[config.mk]
export PLATFORM = asap7
export DESIGN_NAME = id_scoreboard_flat
export DESIGN_NICKNAME = d
export VERILOG_FILES = /design/src/rtl/id_scoreboard_if.sv /design/src/rtl/id_scoreboard.sv /design/src/flat_wrapper.sv
export SDC_FILE = /design/constraint.sdc
export NUM_CORES = 1
export LEC_CHECK = 0
export ABC_CLOCK_PERIOD_IN_PS = 350
export BUFFER_PORTS_ARGS = -buffer_cell BUFx2_ASAP7_75t_R
export CAP_MARGIN = 0
export CORE_MARGIN = 0.5
export CORE_UTILIZATION = 30
export CORNER = BC
export CTS_CLUSTER_DIAMETER = 5
export DETAILED_ROUTE_END_ITERATION = 8
export GPL_TIMING_DRIVEN = 0
export PLACE_DENSITY = 0.53
export SYNTH_ARGS = -nofsm -noshare
export SYNTH_HDL_FRONTEND = slang
export SYNTH_SLANG_ARGS = --single-unit
[constraint.sdc]
# times in ps, capacitances in fF
create_clock -name clk_i -period 350 [get_ports clk_i]
set_input_delay 17.5 -clock clk_i [delete_from_list [all_inputs] [get_ports clk_i]]
set_output_delay 17.5 -clock clk_i [all_outputs]
set_load 2 [all_outputs]
[src/rtl/id_scoreboard_if.sv]
// Decode-stage hazard/forwarding bundle between the ID stage driver and id_scoreboard.
interface id_scoreboard_if #(
  parameter int RADDR_WIDTH = 5,
  parameter int DEPTH       = 2,
  parameter int LAT_W       = 2,
  parameter int CNT_W       = 32
);
  logic                   id_valid_i;
  logic [RADDR_WIDTH-1:0] rs1_i;
  logic                   rs1_re_i;
  logic [RADDR_WIDTH-1:0] rs2_i;
  logic                   rs2_re_i;
  logic [RADDR_WIDTH-1:0] rd_i;
  logic                   rd_we_i;
  logic [LAT_W-1:0]       lat_i;
  logic                   flush_i;
  logic                   hold_i;
  logic                   stallreq_o;
  logic                   issue_o;
  logic [DEPTH-1:0]       fwd1_sel_o;
  logic [DEPTH-1:0]       fwd2_sel_o;
  logic [CNT_W-1:0]       stall_cnt_o;

  modport master (
    output id_valid_i, rs1_i, rs1_re_i, rs2_i, rs2_re_i, rd_i, rd_we_i, lat_i, flush_i, hold_i,
    input  stallreq_o, issue_o, fwd1_sel_o, fwd2_sel_o, stall_cnt_o
  );

  modport slave (
    input  id_valid_i, rs1_i, rs1_re_i, rs2_i, rs2_re_i, rd_i, rd_we_i, lat_i, flush_i, hold_i,
    output stallreq_o, issue_o, fwd1_sel_o, fwd2_sel_o, stall_cnt_o
  );
endinterface

[src/rtl/id_scoreboard.sv]
// Tracks in-flight producers after ID (slot 0 = EXE) and derives stall requests,
// one-hot bypass selects and a saturating stall-cycle counter.
module id_scoreboard #(
  parameter int RADDR_WIDTH = 5,
  parameter int DEPTH       = 2,
  parameter int LAT_W       = 2,
  parameter int CNT_W       = 32
) (
  input  logic          clk_i,
  input  logic          rst_i,
  id_scoreboard_if.slave sb_if
);

  logic [DEPTH-1:0]       vld_q, vld_d;
  logic [RADDR_WIDTH-1:0] rd_q  [DEPTH];
  logic [RADDR_WIDTH-1:0] rd_d  [DEPTH];
  logic [LAT_W-1:0]       cnt_q [DEPTH];
  logic [LAT_W-1:0]       cnt_d [DEPTH];
  logic [CNT_W-1:0]       stall_cnt_q, stall_cnt_d;

  logic [DEPTH-1:0] fwd1_sel, fwd2_sel;
  logic             haz1, haz2, stallreq, issue;

  // Scan oldest to youngest so the youngest matching slot overrides older ones.
  always_comb begin
    fwd1_sel = '0;
    fwd2_sel = '0;
    haz1     = 1'b0;
    haz2     = 1'b0;
    for (int k = DEPTH - 1; k >= 0; k--) begin
      if (sb_if.rs1_re_i && (sb_if.rs1_i != '0) && vld_q[k] && (rd_q[k] == sb_if.rs1_i)) begin
        fwd1_sel    = '0;
        haz1        = (cnt_q[k] != '0);
        fwd1_sel[k] = (cnt_q[k] == '0);
      end
      if (sb_if.rs2_re_i && (sb_if.rs2_i != '0) && vld_q[k] && (rd_q[k] == sb_if.rs2_i)) begin
        fwd2_sel    = '0;
        haz2        = (cnt_q[k] != '0);
        fwd2_sel[k] = (cnt_q[k] == '0);
      end
    end
    stallreq = sb_if.id_valid_i & ~sb_if.flush_i & (haz1 | haz2);
    issue    = sb_if.id_valid_i & ~sb_if.flush_i & ~stallreq & ~sb_if.hold_i;
  end

  // Slot 0 takes the issuing instruction (or a bubble); older slots age by one.
  always_comb begin
    vld_d = '0;
    rd_d  = '{default: '0};
    cnt_d = '{default: '0};
    vld_d[0] = issue & sb_if.rd_we_i & (sb_if.rd_i != '0);
    rd_d[0]  = sb_if.rd_i;
    cnt_d[0] = sb_if.lat_i;
    for (int k = 1; k < DEPTH; k++) begin
      vld_d[k] = vld_q[k-1];
      rd_d[k]  = rd_q[k-1];
      cnt_d[k] = (cnt_q[k-1] != '0) ? cnt_q[k-1] - LAT_W'(1) : '0;
    end
    stall_cnt_d = (stallreq && (stall_cnt_q != '1)) ? stall_cnt_q + CNT_W'(1) : stall_cnt_q;
  end

  always_ff @(posedge clk_i) begin
    if (rst_i) begin
      vld_q       <= '0;
      rd_q        <= '{default: '0};
      cnt_q       <= '{default: '0};
      stall_cnt_q <= '0;
    end else begin
      stall_cnt_q <= stall_cnt_d;
      if (!sb_if.hold_i) begin
        vld_q <= vld_d;
        rd_q  <= rd_d;
        cnt_q <= cnt_d;
      end
    end
  end

  // A producer slower than the tracked depth would drop out before it is forwardable.
  always_ff @(posedge clk_i) begin
    if (!rst_i && issue && sb_if.rd_we_i && (sb_if.rd_i != '0)) begin
      assert (32'(sb_if.lat_i) <= DEPTH - 1);
    end
  end

  assign sb_if.stallreq_o  = stallreq;
  assign sb_if.issue_o     = issue;
  assign sb_if.fwd1_sel_o  = fwd1_sel;
  assign sb_if.fwd2_sel_o  = fwd2_sel;
  assign sb_if.stall_cnt_o = stall_cnt_q;

endmodule

[src/flat_wrapper.sv]
// flat-port wrapper written by rule: the top's interface ports become plain ports
module id_scoreboard_flat 
#(
  parameter int RADDR_WIDTH = 5,
  parameter int DEPTH       = 2,
  parameter int LAT_W       = 2,
  parameter int CNT_W       = 32
)
  (clk_i, rst_i, sb_if_id_valid_i, sb_if_rs1_i, sb_if_rs1_re_i, sb_if_rs2_i, sb_if_rs2_re_i, sb_if_rd_i, sb_if_rd_we_i, sb_if_lat_i, sb_if_flush_i, sb_if_hold_i, sb_if_stallreq_o, sb_if_issue_o, sb_if_fwd1_sel_o, sb_if_fwd2_sel_o, sb_if_stall_cnt_o);
  id_scoreboard_if #(.RADDR_WIDTH(RADDR_WIDTH), .DEPTH(DEPTH), .LAT_W(LAT_W), .CNT_W(CNT_W)) sb_if_i ();
  input  logic clk_i;
  input  logic rst_i;
  input wire logic [$bits(sb_if_i.id_valid_i)-1:0] sb_if_id_valid_i;
  input wire logic [$bits(sb_if_i.rs1_i)-1:0] sb_if_rs1_i;
  input wire logic [$bits(sb_if_i.rs1_re_i)-1:0] sb_if_rs1_re_i;
  input wire logic [$bits(sb_if_i.rs2_i)-1:0] sb_if_rs2_i;
  input wire logic [$bits(sb_if_i.rs2_re_i)-1:0] sb_if_rs2_re_i;
  input wire logic [$bits(sb_if_i.rd_i)-1:0] sb_if_rd_i;
  input wire logic [$bits(sb_if_i.rd_we_i)-1:0] sb_if_rd_we_i;
  input wire logic [$bits(sb_if_i.lat_i)-1:0] sb_if_lat_i;
  input wire logic [$bits(sb_if_i.flush_i)-1:0] sb_if_flush_i;
  input wire logic [$bits(sb_if_i.hold_i)-1:0] sb_if_hold_i;
  output wire logic [$bits(sb_if_i.stallreq_o)-1:0] sb_if_stallreq_o;
  output wire logic [$bits(sb_if_i.issue_o)-1:0] sb_if_issue_o;
  output wire logic [$bits(sb_if_i.fwd1_sel_o)-1:0] sb_if_fwd1_sel_o;
  output wire logic [$bits(sb_if_i.fwd2_sel_o)-1:0] sb_if_fwd2_sel_o;
  output wire logic [$bits(sb_if_i.stall_cnt_o)-1:0] sb_if_stall_cnt_o;
  assign sb_if_i.id_valid_i = sb_if_id_valid_i;
  assign sb_if_i.rs1_i = sb_if_rs1_i;
  assign sb_if_i.rs1_re_i = sb_if_rs1_re_i;
  assign sb_if_i.rs2_i = sb_if_rs2_i;
  assign sb_if_i.rs2_re_i = sb_if_rs2_re_i;
  assign sb_if_i.rd_i = sb_if_rd_i;
  assign sb_if_i.rd_we_i = sb_if_rd_we_i;
  assign sb_if_i.lat_i = sb_if_lat_i;
  assign sb_if_i.flush_i = sb_if_flush_i;
  assign sb_if_i.hold_i = sb_if_hold_i;
  assign sb_if_stallreq_o = sb_if_i.stallreq_o;
  assign sb_if_issue_o = sb_if_i.issue_o;
  assign sb_if_fwd1_sel_o = sb_if_i.fwd1_sel_o;
  assign sb_if_fwd2_sel_o = sb_if_i.fwd2_sel_o;
  assign sb_if_stall_cnt_o = sb_if_i.stall_cnt_o;
  id_scoreboard #(.RADDR_WIDTH(RADDR_WIDTH), .DEPTH(DEPTH), .LAT_W(LAT_W), .CNT_W(CNT_W)) u_core (.clk_i(clk_i), .rst_i(rst_i), .sb_if(sb_if_i));
endmodule
After elaboration in Yosys (flattened, before gate mapping):

Cells that the tools add are included.

* memory bits (writable): 0
* ROM bits: 0
* output and inout port bits: 38
* latch bits: 0
* word-level logic and storage cells: 50
* bits of input ports: 25
* bits in registers: 48
* memories: 0

* add/subtract/negate cells: 2
* muxes and demuxes: 9
* divide/modulo/power cells: 0
* $mul: 0
* $lt $le $gt $ge: 0
* reduce and logical (&&, ||, !) cells: 18
* shifts and indexed selects: 0
* bitwise logic cells: 10
* eq/ne operators: 5

Operator list (number)
* $add 32x1->32 const B: 1
* $ne 32x32->1 const B: 1
* $eq 5x5->1: 4
* $reduce_bool 5->1: 3
* $logic_and 1x1->1: 11
* $mux 2: 5
* $and 1x1->1: 6
* $logic_not 2->1: 2
* $mux 1: 4
* $reduce_bool 2->1: 2
* $not 1->1: 3
* $sub 2x1->2 const B: 1
* $or 1x1->1: 1

Depth between registers and ports, before layout:

Gate-level depths: netlist (run 1).

* depth after elaboration: 13
* gate-level depth with buffers: 9
* depth with buffers taken out: 7

Worst setup path before layout (run 1):

OpenSTA, ideal clock, no wires.

* path type: reg2reg
* start point: register u_core.rd_q (netlist bit u_core.rd_d[0])
* end point: register u_core.stall_cnt_q[25], in the netlist u_core.sb_if.stall_cnt_o[25]
* setup slack: 100.1 ps
* stages on the path, launching flop included: 10
* path buffers: 2
* arrival time: 234.7 ps
* clock period less this slack: 249.9 ps
* cell sequence: DFFHQNx1 XNOR2x2 OR5x1 OR3x2 AO22x1 AO21x1 BUFx6f BUFx6f NAND3x1 AND3x2

* longest elaborated chain between the ends: 6
* elaborated cells on any way between the ends: 9
* those cells by class: eq/ne (2); mux (2); bitwise (2); reduce/logical (3)

Ends and longest elaborated chain
* start: declaration: RTL line id_scoreboard.sv:15 `logic [RADDR_WIDTH-1:0] rd_q [DEPTH];`
* start signal: assignment: RTL line id_scoreboard.sv:72 `rd_q <= rd_d;`
* $eq 5x5->1, on equally long branches: RTL line id_scoreboard.sv:31, id_scoreboard.sv:36
* $logic_and 1x1->1, on equally long branches: RTL line id_scoreboard.sv:31, id_scoreboard.sv:36
* $mux 1, on equally long branches: RTL line id_scoreboard.sv:31, id_scoreboard.sv:36
* $or 1x1->1 (*): RTL line id_scoreboard.sv:42 `stallreq = sb_if.id_valid_i & ~sb_if.flush_i & (haz1 | haz2);`
* $and 1x1->1 (*): RTL line id_scoreboard.sv:42
* $logic_and 1x1->1 (*): RTL line id_scoreboard.sv:59 `stall_cnt_d = (stallreq && (stall_cnt_q != '1)) ? stall_cnt_q + CNT_W'(1) : stall_cnt_q;`
* end signal: assignment: RTL line id_scoreboard.sv:69 `stall_cnt_q <= stall_cnt_d;`
* end: declaration: RTL line id_scoreboard.sv:19 `logic [CNT_W-1:0] stall_cnt_q, stall_cnt_d;`

Mark *: on every way between the ends. The rest lies on a longest branch, timed or not.
A chain may end at the register's enable or synchronous reset.

Final worst setup path (run 1):

* start point: register u_core.rd_q (netlist bit u_core.rd_d[0])
* end point: output port sb_if_stallreq_o

* longest elaborated chain between the ends: 5
* elaborated cells on any way between the ends: 8
* those cells by class: eq/ne (2); mux (2); bitwise (2); reduce/logical (2)

Ends and longest elaborated chain
* $eq 5x5->1, on equally long branches: RTL line id_scoreboard.sv:31, id_scoreboard.sv:36
* $logic_and 1x1->1, on equally long branches: RTL line id_scoreboard.sv:31, id_scoreboard.sv:36
* $mux 1, on equally long branches: RTL line id_scoreboard.sv:31, id_scoreboard.sv:36
* $or 1x1->1 (*): RTL line id_scoreboard.sv:42
* $and 1x1->1 (*): RTL line id_scoreboard.sv:42
* end: declaration: RTL line flat_wrapper.sv:23 `output wire logic [$bits(sb_if_i.stallreq_o)-1:0] sb_if_stallreq_o;`

Marks and branches as above.

==> reports/results.tsv, run 1 <==
metric	value	unit
dpl hpwl	714	um
most crowded layer after global routing	M2	
area share of the largest cell type after synthesis	0.342	
Simple-Gate Fraction of Synth Area	0.328	
WL final	937	um
clock tree sinks	48	
CTS Root Cell	BUFx4	
P&R area growth vs syn	20.7	%
RSZ-0062 raised after global routing	no	
Rel. slew slack	0.815	
sum of negative setup slack	0	ps
post-synthesis adder-cell area fraction	0	
Leakage	31.7	nW
TritonCTS clock tree	built	
M3 WL	439	um
Mapped Area	41.0	sq um
Worst-Skew Late Latency	44	ps
Core Footprint	135	sq um
post-synth net total	354	
Total Power	431	uW
post-synthesis xor/xnor area fraction	0.0630	
GR Util M4	0.0228	
leading cell types in the layout, fill and taps excluded	75 x BUFx2, 50 x INVx1, 48 x DFFHQNx1, 29 x AO21x1	
first-pass GRT wire length	1490	um
hold path startpoint	rst_i	
die area	161	sq um
Clk pin slew, worst setup/hold paths	22	ps
worst vdd ir	3.11	mV
Detailed Routing Iterations Pass 1	2	
Distinct cells, synth	36	
Mapped Cells	329	
H-tree Lvls	2	
Slew @ Worst Pin	59.2	ps
vias in the first global route	3132	
global routing usage on M2	0.167	
FF+latch count, synth	48	
pin count of the biggest net entering global routing	16	
max incr delay on CP	51	ps
Final ANT Viol Nets	0	
crit path max fanout	10	
die height	12.7	um
Synth Warn #	1	
Avg WL per Cell	1.92	um
max-cap check violation count	0	
row count	43	
multi-input logic area	22.9	sq um
Hold Path Class	in -> reg	
Crit Reg-Reg Endpoint	u_core.sb_if.stall_cnt_o[26]	
M3 usage	0.140	
total CTS buffers	5	
Avg Cell Area, Syn	0.125	sq um
Hold Crit Depth	4	
Max Slew Vio Count	0	
r2r worst-path depth	9	
fill cell count	694	
largest family of logic cells by synthesized area	simple AND/OR/NAND/NOR gates	
hold path endpoint	u_core.sb_if.stall_cnt_o[22]	
chip width	12.7	um
crit share post-route	0.901	
dominant synthesized flop cell	DFFHQNx1	
setup violators final	0	
element type at the critical path end	output port	
Crit path top cell by count	BUFx6f	
critical path's top delay family	simple AND/OR/NAND/NOR gates	
routed vias	3245	
# IOs	63	
layout cell share with drive strength beyond 1	0.368	
CP Launch Type	flip-flop	
Hold Buf Count CTS	3	
sequential-to-total area share from yosys stat	0.342	
Critical path buffers and inverters	3	
Reg2Reg Setup Slack	85	ps
Min Clock Period, post-route	315	ps
WL M2	412	um
commonest non-fill, non-tap cell in the layout	BUFx2	
FMAX	3.17	GHz
Critical Path AT	298	ps
critical-path cell list	XNOR2x2, OR5x1, OR3x2, AO22x1, AO21x1, BUFx6f, BUFx6f, AND2x2, BUFx2	
routed wl M4	59	um
placed insts	477	
clk buf depth	2	
Remaining DRCs	0	
cts repair resizes	0	
ys async rst share	0	
required time of the critical path	333	ps
FF-to-FF Start	u_core.rd_d[0]	
Worst path slowest cell	DFFHQNx1	
pwr/cell area	8720	mW/mm^2
largest area contributor in the synthesized netlist	DFFHQNx1	
Fin. Hold Viols	0	
Compound-Gate Fraction of Synth Area	0.169	
GP Congestion	0.517	
status	finished, final reports clean	
Synth area leaders	DFFHQNx1 34%, AO21x1 6.2%, AND3x1 5.6%	
ant diodes	0	
vias per cell	6.65	
Setup Fix Bufs, Post-CTS	0	
Worst Skew	3.07	ps
Initial Util	0.304	
Crit Path Class	reg -> out	
number of buffers added on ports	62	
Initial DRC Count	38	
Tot GR Track Use	0.0717	
NumNets Final	426	
Storage cell area	14.0	sq um
Overflow after GRT	0	
Finished Layout Cells	488	
## final cells by class
class / instances / area share
multi-input combinational: 213 / 0.464
sequential: 48 / 0.283
timing repair buffer: 65 / 0.0958
tap: 86 / 0.0507
inverter: 50 / 0.0442
buffer: 18 / 0.0371
clock buffer: 7 / 0.0239
clock inverter: 1 / 0.00147
## synth_stat cells, types with 9 or more instances
master and instances:
AND3x1 26, AND4x1 14, AND5x1 12, AO21x1 29, BUFx2 10, DFFHQNx1 48
INVx1 50, NAND2x1 26, NOR2x1 11, OA211x2 17, OR2x2 9, XOR2x2 10
## worst min-delay path: cells and delay by family
kind,cells,cell delay (ps)
buffers and inverters,2,23
AOI/OAI and AO/OA,2,18
## where the power goes
| part | switching [mW] | total [mW] | internal, mW |
|---|---|---|---|
| clock | 0.0732 | 0.166 | 0.0931 |
| sequential | 0.00575 | 0.215 | 0.209 |
| combinational | 0.0213 | 0.0497 | 0.0284 |
| total | 0.100 | 0.431 | 0.331 |
## sequential cells by signal, summed over array words and instances (netlist names)
name and cells:
u_core.rd_d 5, u_core.rd_q 5, u_core.cnt_q 4, u_core.sb_if.stall_cnt_o 32
u_core.vld_q 2
## kinds of logic (layout without fill, tap and decap cells)
group                     count (synthesis)  count (layout)
AOI/OAI and AO/OA                        63              63
xor gates and xnor gates                 16              16
buffers and inverters                    68             141
DFF                                      48              48
and+or+nand+nor                         134             134
## routing by layer
metal / up-vias / share of wire
M1: 1295 / -
M2: 1754 / 0.44
M3: 156 / 0.47
M4: 40 / 0.063
M5: 0 / 0.027
M6: 0 / 0
M7: - / 0
## how the worst max path moves through the flow
stage | start | endpoint | slack (ps) | cells past startpoint
floorplan | u_core.rd_d[0] | u_core.sb_if.stall_cnt_o[25] | 100 | 9
global placement | u_core.sb_if.stall_cnt_o[22] | u_core.sb_if.stall_cnt_o[17] | 85 | 8
detailed placement | u_core.sb_if.stall_cnt_o[4] | u_core.sb_if.stall_cnt_o[17] | 84 | 8
CTS | u_core.rd_d[1] | sb_if_stallreq_o | 36 | 9
global route | u_core.rd_d[1] | sb_if_stallreq_o | 27 | 9
finish | u_core.rd_d[0] | sb_if_stallreq_o | 35 | 9
## stage by stage
stage / worst slack, ps / hold slack [ps] / instance area [sq um] / utilization
after CTS: 35.8 / 1.76 / 49.5 / 0.367
after global placement: 85.0 / 38.9 / 48.0 / 0.356
after floorplan: 100 / 23.8 / 41.0 / -
after detailed placement: 84.2 / 38.5 / 48.0 / 0.356
after global routing: 26.6 / 1.53 / 49.5 / 0.367
final: 34.7 / 1.96 / 49.5 / 0.367
(Power assumes the default switching activity.)
==> run 2: changes to the inputs <==
--- a/config.mk
+++ b/config.mk
@@ -7,14 +7,16 @@
 export LEC_CHECK = 0
 export ABC_CLOCK_PERIOD_IN_PS = 350
 export BUFFER_PORTS_ARGS = -buffer_cell BUFx2_ASAP7_75t_R
-export CAP_MARGIN = 0
+export CAP_MARGIN = 20
+export CELL_PAD_IN_SITES_DETAIL_PLACEMENT = 1
+export CELL_PAD_IN_SITES_GLOBAL_PLACEMENT = 1
 export CORE_MARGIN = 0.5
 export CORE_UTILIZATION = 30
 export CORNER = BC
 export CTS_CLUSTER_DIAMETER = 5
 export DETAILED_ROUTE_END_ITERATION = 8
 export GPL_TIMING_DRIVEN = 0
-export PLACE_DENSITY = 0.53
+export PLACE_DENSITY = 0.64
 export SYNTH_ARGS = -nofsm -noshare
 export SYNTH_HDL_FRONTEND = slang
 export SYNTH_SLANG_ARGS = --single-unit
==> reports/results.tsv, run 2 (synthesis gave the netlist of run 1 again) <==
metric	value	unit
setup violators final	0	
FMAX	3.17	GHz
vias per cell	6.72	
Worst path slowest cell	DFFHQNx1	
Crit Path Class	reg -> out	
max incr delay on CP	51	ps
max-cap check violation count	0	
# IOs	63	
Initial DRC Count	99	
vias in the first global route	3288	
placed insts	477	
Final ANT Viol Nets	0	
r2r worst-path depth	8	
Tot GR Track Use	0.0767	
Max Slew Vio Count	0	
Critical Path AT	298	ps
pwr/cell area	8740	mW/mm^2
NumNets Final	426	
cts repair resizes	0	
pin count of the biggest net entering global routing	16	
Setup Fix Bufs, Post-CTS	0	
sum of negative setup slack	0	ps
CTS Root Cell	BUFx4	
Finished Layout Cells	488	
Initial Util	0.304	
total CTS buffers	5	
clock tree sinks	48	
Rel. slew slack	0.821	
Overflow after GRT	0	
row count	43	
Detailed Routing Iterations Pass 1	3	
Worst-Skew Late Latency	44	ps
Fin. Hold Viols	0	
chip width	12.7	um
Avg WL per Cell	2.03	um
Setup WS post-layout	34.8	ps
Core Footprint	135	sq um
commonest non-fill, non-tap cell in the layout	BUFx2	
Leakage	31.7	nW
die area	161	sq um
WHS	2.21	ps
critical-path cell list	XNOR2x2, OR4x1, OR4x1, AO22x1, AO21x1, BUFx6f, BUFx6f, AND2x2, BUFx2	
crit path max fanout	10	
RSZ-0062 raised after global routing	no	
Min Clock Period, post-route	315	ps
status	finished, final reports clean	
routed vias	3279	
Slew @ Worst Pin	57.3	ps
Total Power	432	uW
fill cell count	835	
Clk pin slew, worst setup/hold paths	22	ps
ant diodes	0	
Worst Skew	3.26	ps
Hold Buf Count CTS	3	
Layout Cell Area excl Fill	49.5	sq um
number of buffers added on ports	62	
fin util	0.367	
setup slack after placement	83.5	ps
Hold Path Class	in -> reg	
leading cell types in the layout, fill and taps excluded	75 x BUFx2, 50 x INVx1, 48 x DFFHQNx1, 29 x AO21x1	
CP Launch Type	flip-flop	
GP Congestion	0.527	
first-pass GRT wire length	1600	um
WL final	992	um
element type at the critical path end	output port	
P&R area growth vs syn	20.7	%
clk buf depth	2	
Largest register FFs	32	
Hold Crit Depth	4	
Remaining DRCs	0	
crit share post-route	0.901	
die height	12.7	um
worst vdd ir	2.71	mV
placed cell area	48.0	sq um
required time of the critical path	333	ps
dpl hpwl	753	um
layout cell share with drive strength beyond 1	0.368	
H-tree Lvls	2	
TritonCTS clock tree	built	
-- run 2: cell counts in the layout (fill, tap and decap cells not counted) --
No cell type changed its count.
-- run 2: critical path: cells and delay by family (launching register included) --
kind	cells	cell delay, ps
compound gates	2	41
flops	1	51
buf+inv	3	49
xor+xnor	1	29
simple gates	3	78
-- run 2: path summary, 6_finish.rpt --
check | start | endpoint | slack, ps
max | u_core.rd_d[1] | sb_if_stallreq_o | 35
min | rst_i | u_core.sb_if.stall_cnt_o[22] | 2
max reg2reg | u_core.sb_if.stall_cnt_o[7] | u_core.sb_if.stall_cnt_o[17] | 85
min reg2reg | u_core.sb_if.stall_cnt_o[9] | u_core.sb_if.stall_cnt_o[9] | 41
-- run 2: layout make-up --
cell class / count / area [sq um] / share of cell area
repair buffers: 65 / 4.74 / 0.0958
inverters: 50 / 2.19 / 0.0442
flip-flops and latches: 48 / 14.0 / 0.283
clock inverters: 1 / 0.0729 / 0.00147
clock buffers: 7 / 1.18 / 0.0239
multi-input cells: 213 / 22.9 / 0.464
well taps: 86 / 2.51 / 0.0507
plain buffers: 18 / 1.84 / 0.0371
-- run 2: report_power, final --
part / leakage, nW / switching [mW] / internal (mW)
registers: 7.86 / 0.00578 / 0.209
clock network: 1.11 / 0.0736 / 0.0931
logic: 22.7 / 0.0218 / 0.0284
total: 31.7 / 0.101 / 0.331
-- run 2: metal layers --
| layer | vias up | track usage | share of wire | wire length (um) |
|---|---|---|---|---|
| M7 | - | 0 | 0 | 0 |
| M6 | 0 | 0 | 0 | 0 |
| M5 | 0 | 0.0168 | 0.020 | 20 |
| M4 | 31 | 0.0213 | 0.059 | 59 |
| M3 | 140 | 0.158 | 0.49 | 491 |
| M2 | 1813 | 0.176 | 0.42 | 421 |
| M1 | 1295 | - | - | - |
==> run 3: changes to the inputs <==
--- a/config.mk
+++ b/config.mk
@@ -5,8 +5,8 @@
 export SDC_FILE = /design/constraint.sdc
 export NUM_CORES = 1
 export LEC_CHECK = 0
-export ABC_CLOCK_PERIOD_IN_PS = 350
-export BUFFER_PORTS_ARGS = -buffer_cell BUFx2_ASAP7_75t_R
+export ABC_CLOCK_PERIOD_IN_PS = 390
+export BUFFER_PORTS_ARGS = -buffer_cell BUFx3_ASAP7_75t_R
 export CAP_MARGIN = 20
 export CELL_PAD_IN_SITES_DETAIL_PLACEMENT = 1
 export CELL_PAD_IN_SITES_GLOBAL_PLACEMENT = 1
==> constraint.sdc (replaced) <==
# times in ps, capacitances in fF
create_clock -name clk_i -period 390 [get_ports clk_i]
set_input_delay 19.5 -clock clk_i [delete_from_list [all_inputs] [get_ports clk_i]]
set_output_delay 19.5 -clock clk_i [all_outputs]
set_load 2 [all_outputs]
==> reports/results.tsv, run 3 (synthesis gave the netlist of run 1 again) <==
metric	value	unit
status	finished, final reports clean	
crit path max fanout	10	
pin count of the biggest net entering global routing	16	
Rel. slew slack	0.821	
commonest non-fill, non-tap cell in the layout	BUFx3	
Avg WL per Cell	2.05	um
Critical Path AT	299	ps
die area	161	sq um
first-pass GRT wire length	1570	um
NumNets Final	426	
Min Clock Period, post-route	318	ps
Initial Util	0.304	
Detailed Routing Iterations Pass 1	3	
Largest register FFs	32	
GP Congestion	0.522	
Overflow after GRT	0	
Final ANT Viol Nets	0	
die height	12.7	um
Slew @ Worst Pin	57.3	ps
Initial DRC Count	95	
cts repair resizes	0	
# IOs	63	
H-tree Lvls	2	
Max Slew Vio Count	0	
max-cap check violation count	0	
FMAX	3.14	GHz
crit share post-route	0.816	
P&R area growth vs syn	23.0	%
routed vias	3256	
CP Launch Type	flip-flop	
routed wl M4	68	um
row count	43	
Core Footprint	135	sq um
Remaining DRCs	0	
element type at the critical path end	output port	
WL final	1000	um
Worst Skew	2.85	ps
vias per cell	6.67	
sum of negative setup slack	0	ps
clk buf depth	2	
Hold Path Class	in -> reg	
chip width	12.7	um
CTS Root Cell	BUFx4	
worst vdd ir	2.60	mV
Clk pin slew, worst setup/hold paths	22	ps
fill cell count	851	
dpl hpwl	762	um
WL M2	436	um
Setup Fix Bufs, Post-CTS	0	
clock tree sinks	48	
RSZ-0062 raised after global routing	no	
layout cell share with drive strength beyond 1	0.368	
number of buffers added on ports	62	
Crit Path Class	reg -> out	
Tot GR Track Use	0.0762	
pwr/cell area	7750	mW/mm^2
vias in the first global route	3311	
fin util	0.374	
M3 WL	477	um
Fin. Hold Viols	0	
leading cell types in the layout, fill and taps excluded	65 x BUFx3, 50 x INVx1, 48 x DFFHQNx1, 29 x AO21x1	
Worst-Skew Late Latency	44	ps
ant diodes	0	
Leakage	33.5	nW
required time of the critical path	371	ps
setup violators final	0	
TritonCTS clock tree	built	
multi-input logic area	22.9	sq um
total CTS buffers	5	
Storage cell area	14.0	sq um
run 3: where the power goes:
group	switching [mW]	total, mW	internal [mW]
Combinational	0.0197	0.0472	0.0275
Clock	0.0667	0.150	0.0836
Sequential	0.00519	0.193	0.188
run 3: worst max-delay path, cell delays in order (launching register included):
cell,delay (ps)
DFFHQNx1,51
XNOR2x2,29
OR4x1,26
OR4x1,35
AO22x1,23
AO21x1,18
BUFx6f,17
BUFx6f,17
AND2x2,19
BUFx3,13
run 3: per-layer routing:
layer | GRT usage | share of wire
M7 | 0 | 0
M5 | 0.0176 | 0.019
M3 | 0.156 | 0.48
M2 | 0.175 | 0.44
M4 | 0.0205 | 0.068
M6 | 0 | 0
run 3: timing repair:
item,CTS,global route
setup endpoints to repair,0,0
endpoints found under the hold margin,3,0
hold buffers,3,0
run 3: final cells by class:
cell class | instances | share of cell area
well taps | 86 | 0.0498
inverters | 50 | 0.0434
flip-flops and latches | 48 | 0.278
clock inverters | 1 | 0.00145
plain buffers | 18 | 0.0365
multi-input cells | 213 | 0.456
clock buffers | 7 | 0.0234
repair buffers | 65 | 0.112
run 3: path summary, 6_finish.rpt:
kind | start | end | slack, ps | cells after the start
worst min register to register | u_core.sb_if.stall_cnt_o[9] | u_core.sb_if.stall_cnt_o[9] | 41 | 1
worst max-delay path | u_core.rd_d[1] | sb_if_stallreq_o | 72 | 9
worst min-delay path | rst_i | u_core.sb_if.stall_cnt_o[22] | 3 | 4
worst max register to register | u_core.rd_d[1] | u_core.sb_if.stall_cnt_o[25] | 125 | 9
run 3: metrics by stage:
step | setup WS [ps] | power, mW | instances | instance area (sq um) | hold WS, ps
final | 71.7 | 0.391 | 488 | 50.4 | 2.67
after global routing | 63.5 | 0.401 | 488 | 50.4 | 2.64
after CTS | 73.9 | 0.392 | 488 | 50.4 | 2.18
after detailed placement | 124 | 0.247 | 477 | 48.9 | 39.1
after global placement | 124 | 0.247 | 477 | 48.9 | 39.1
after floorplan | 140 | 0.232 | 329 | 41.0 | 25.8
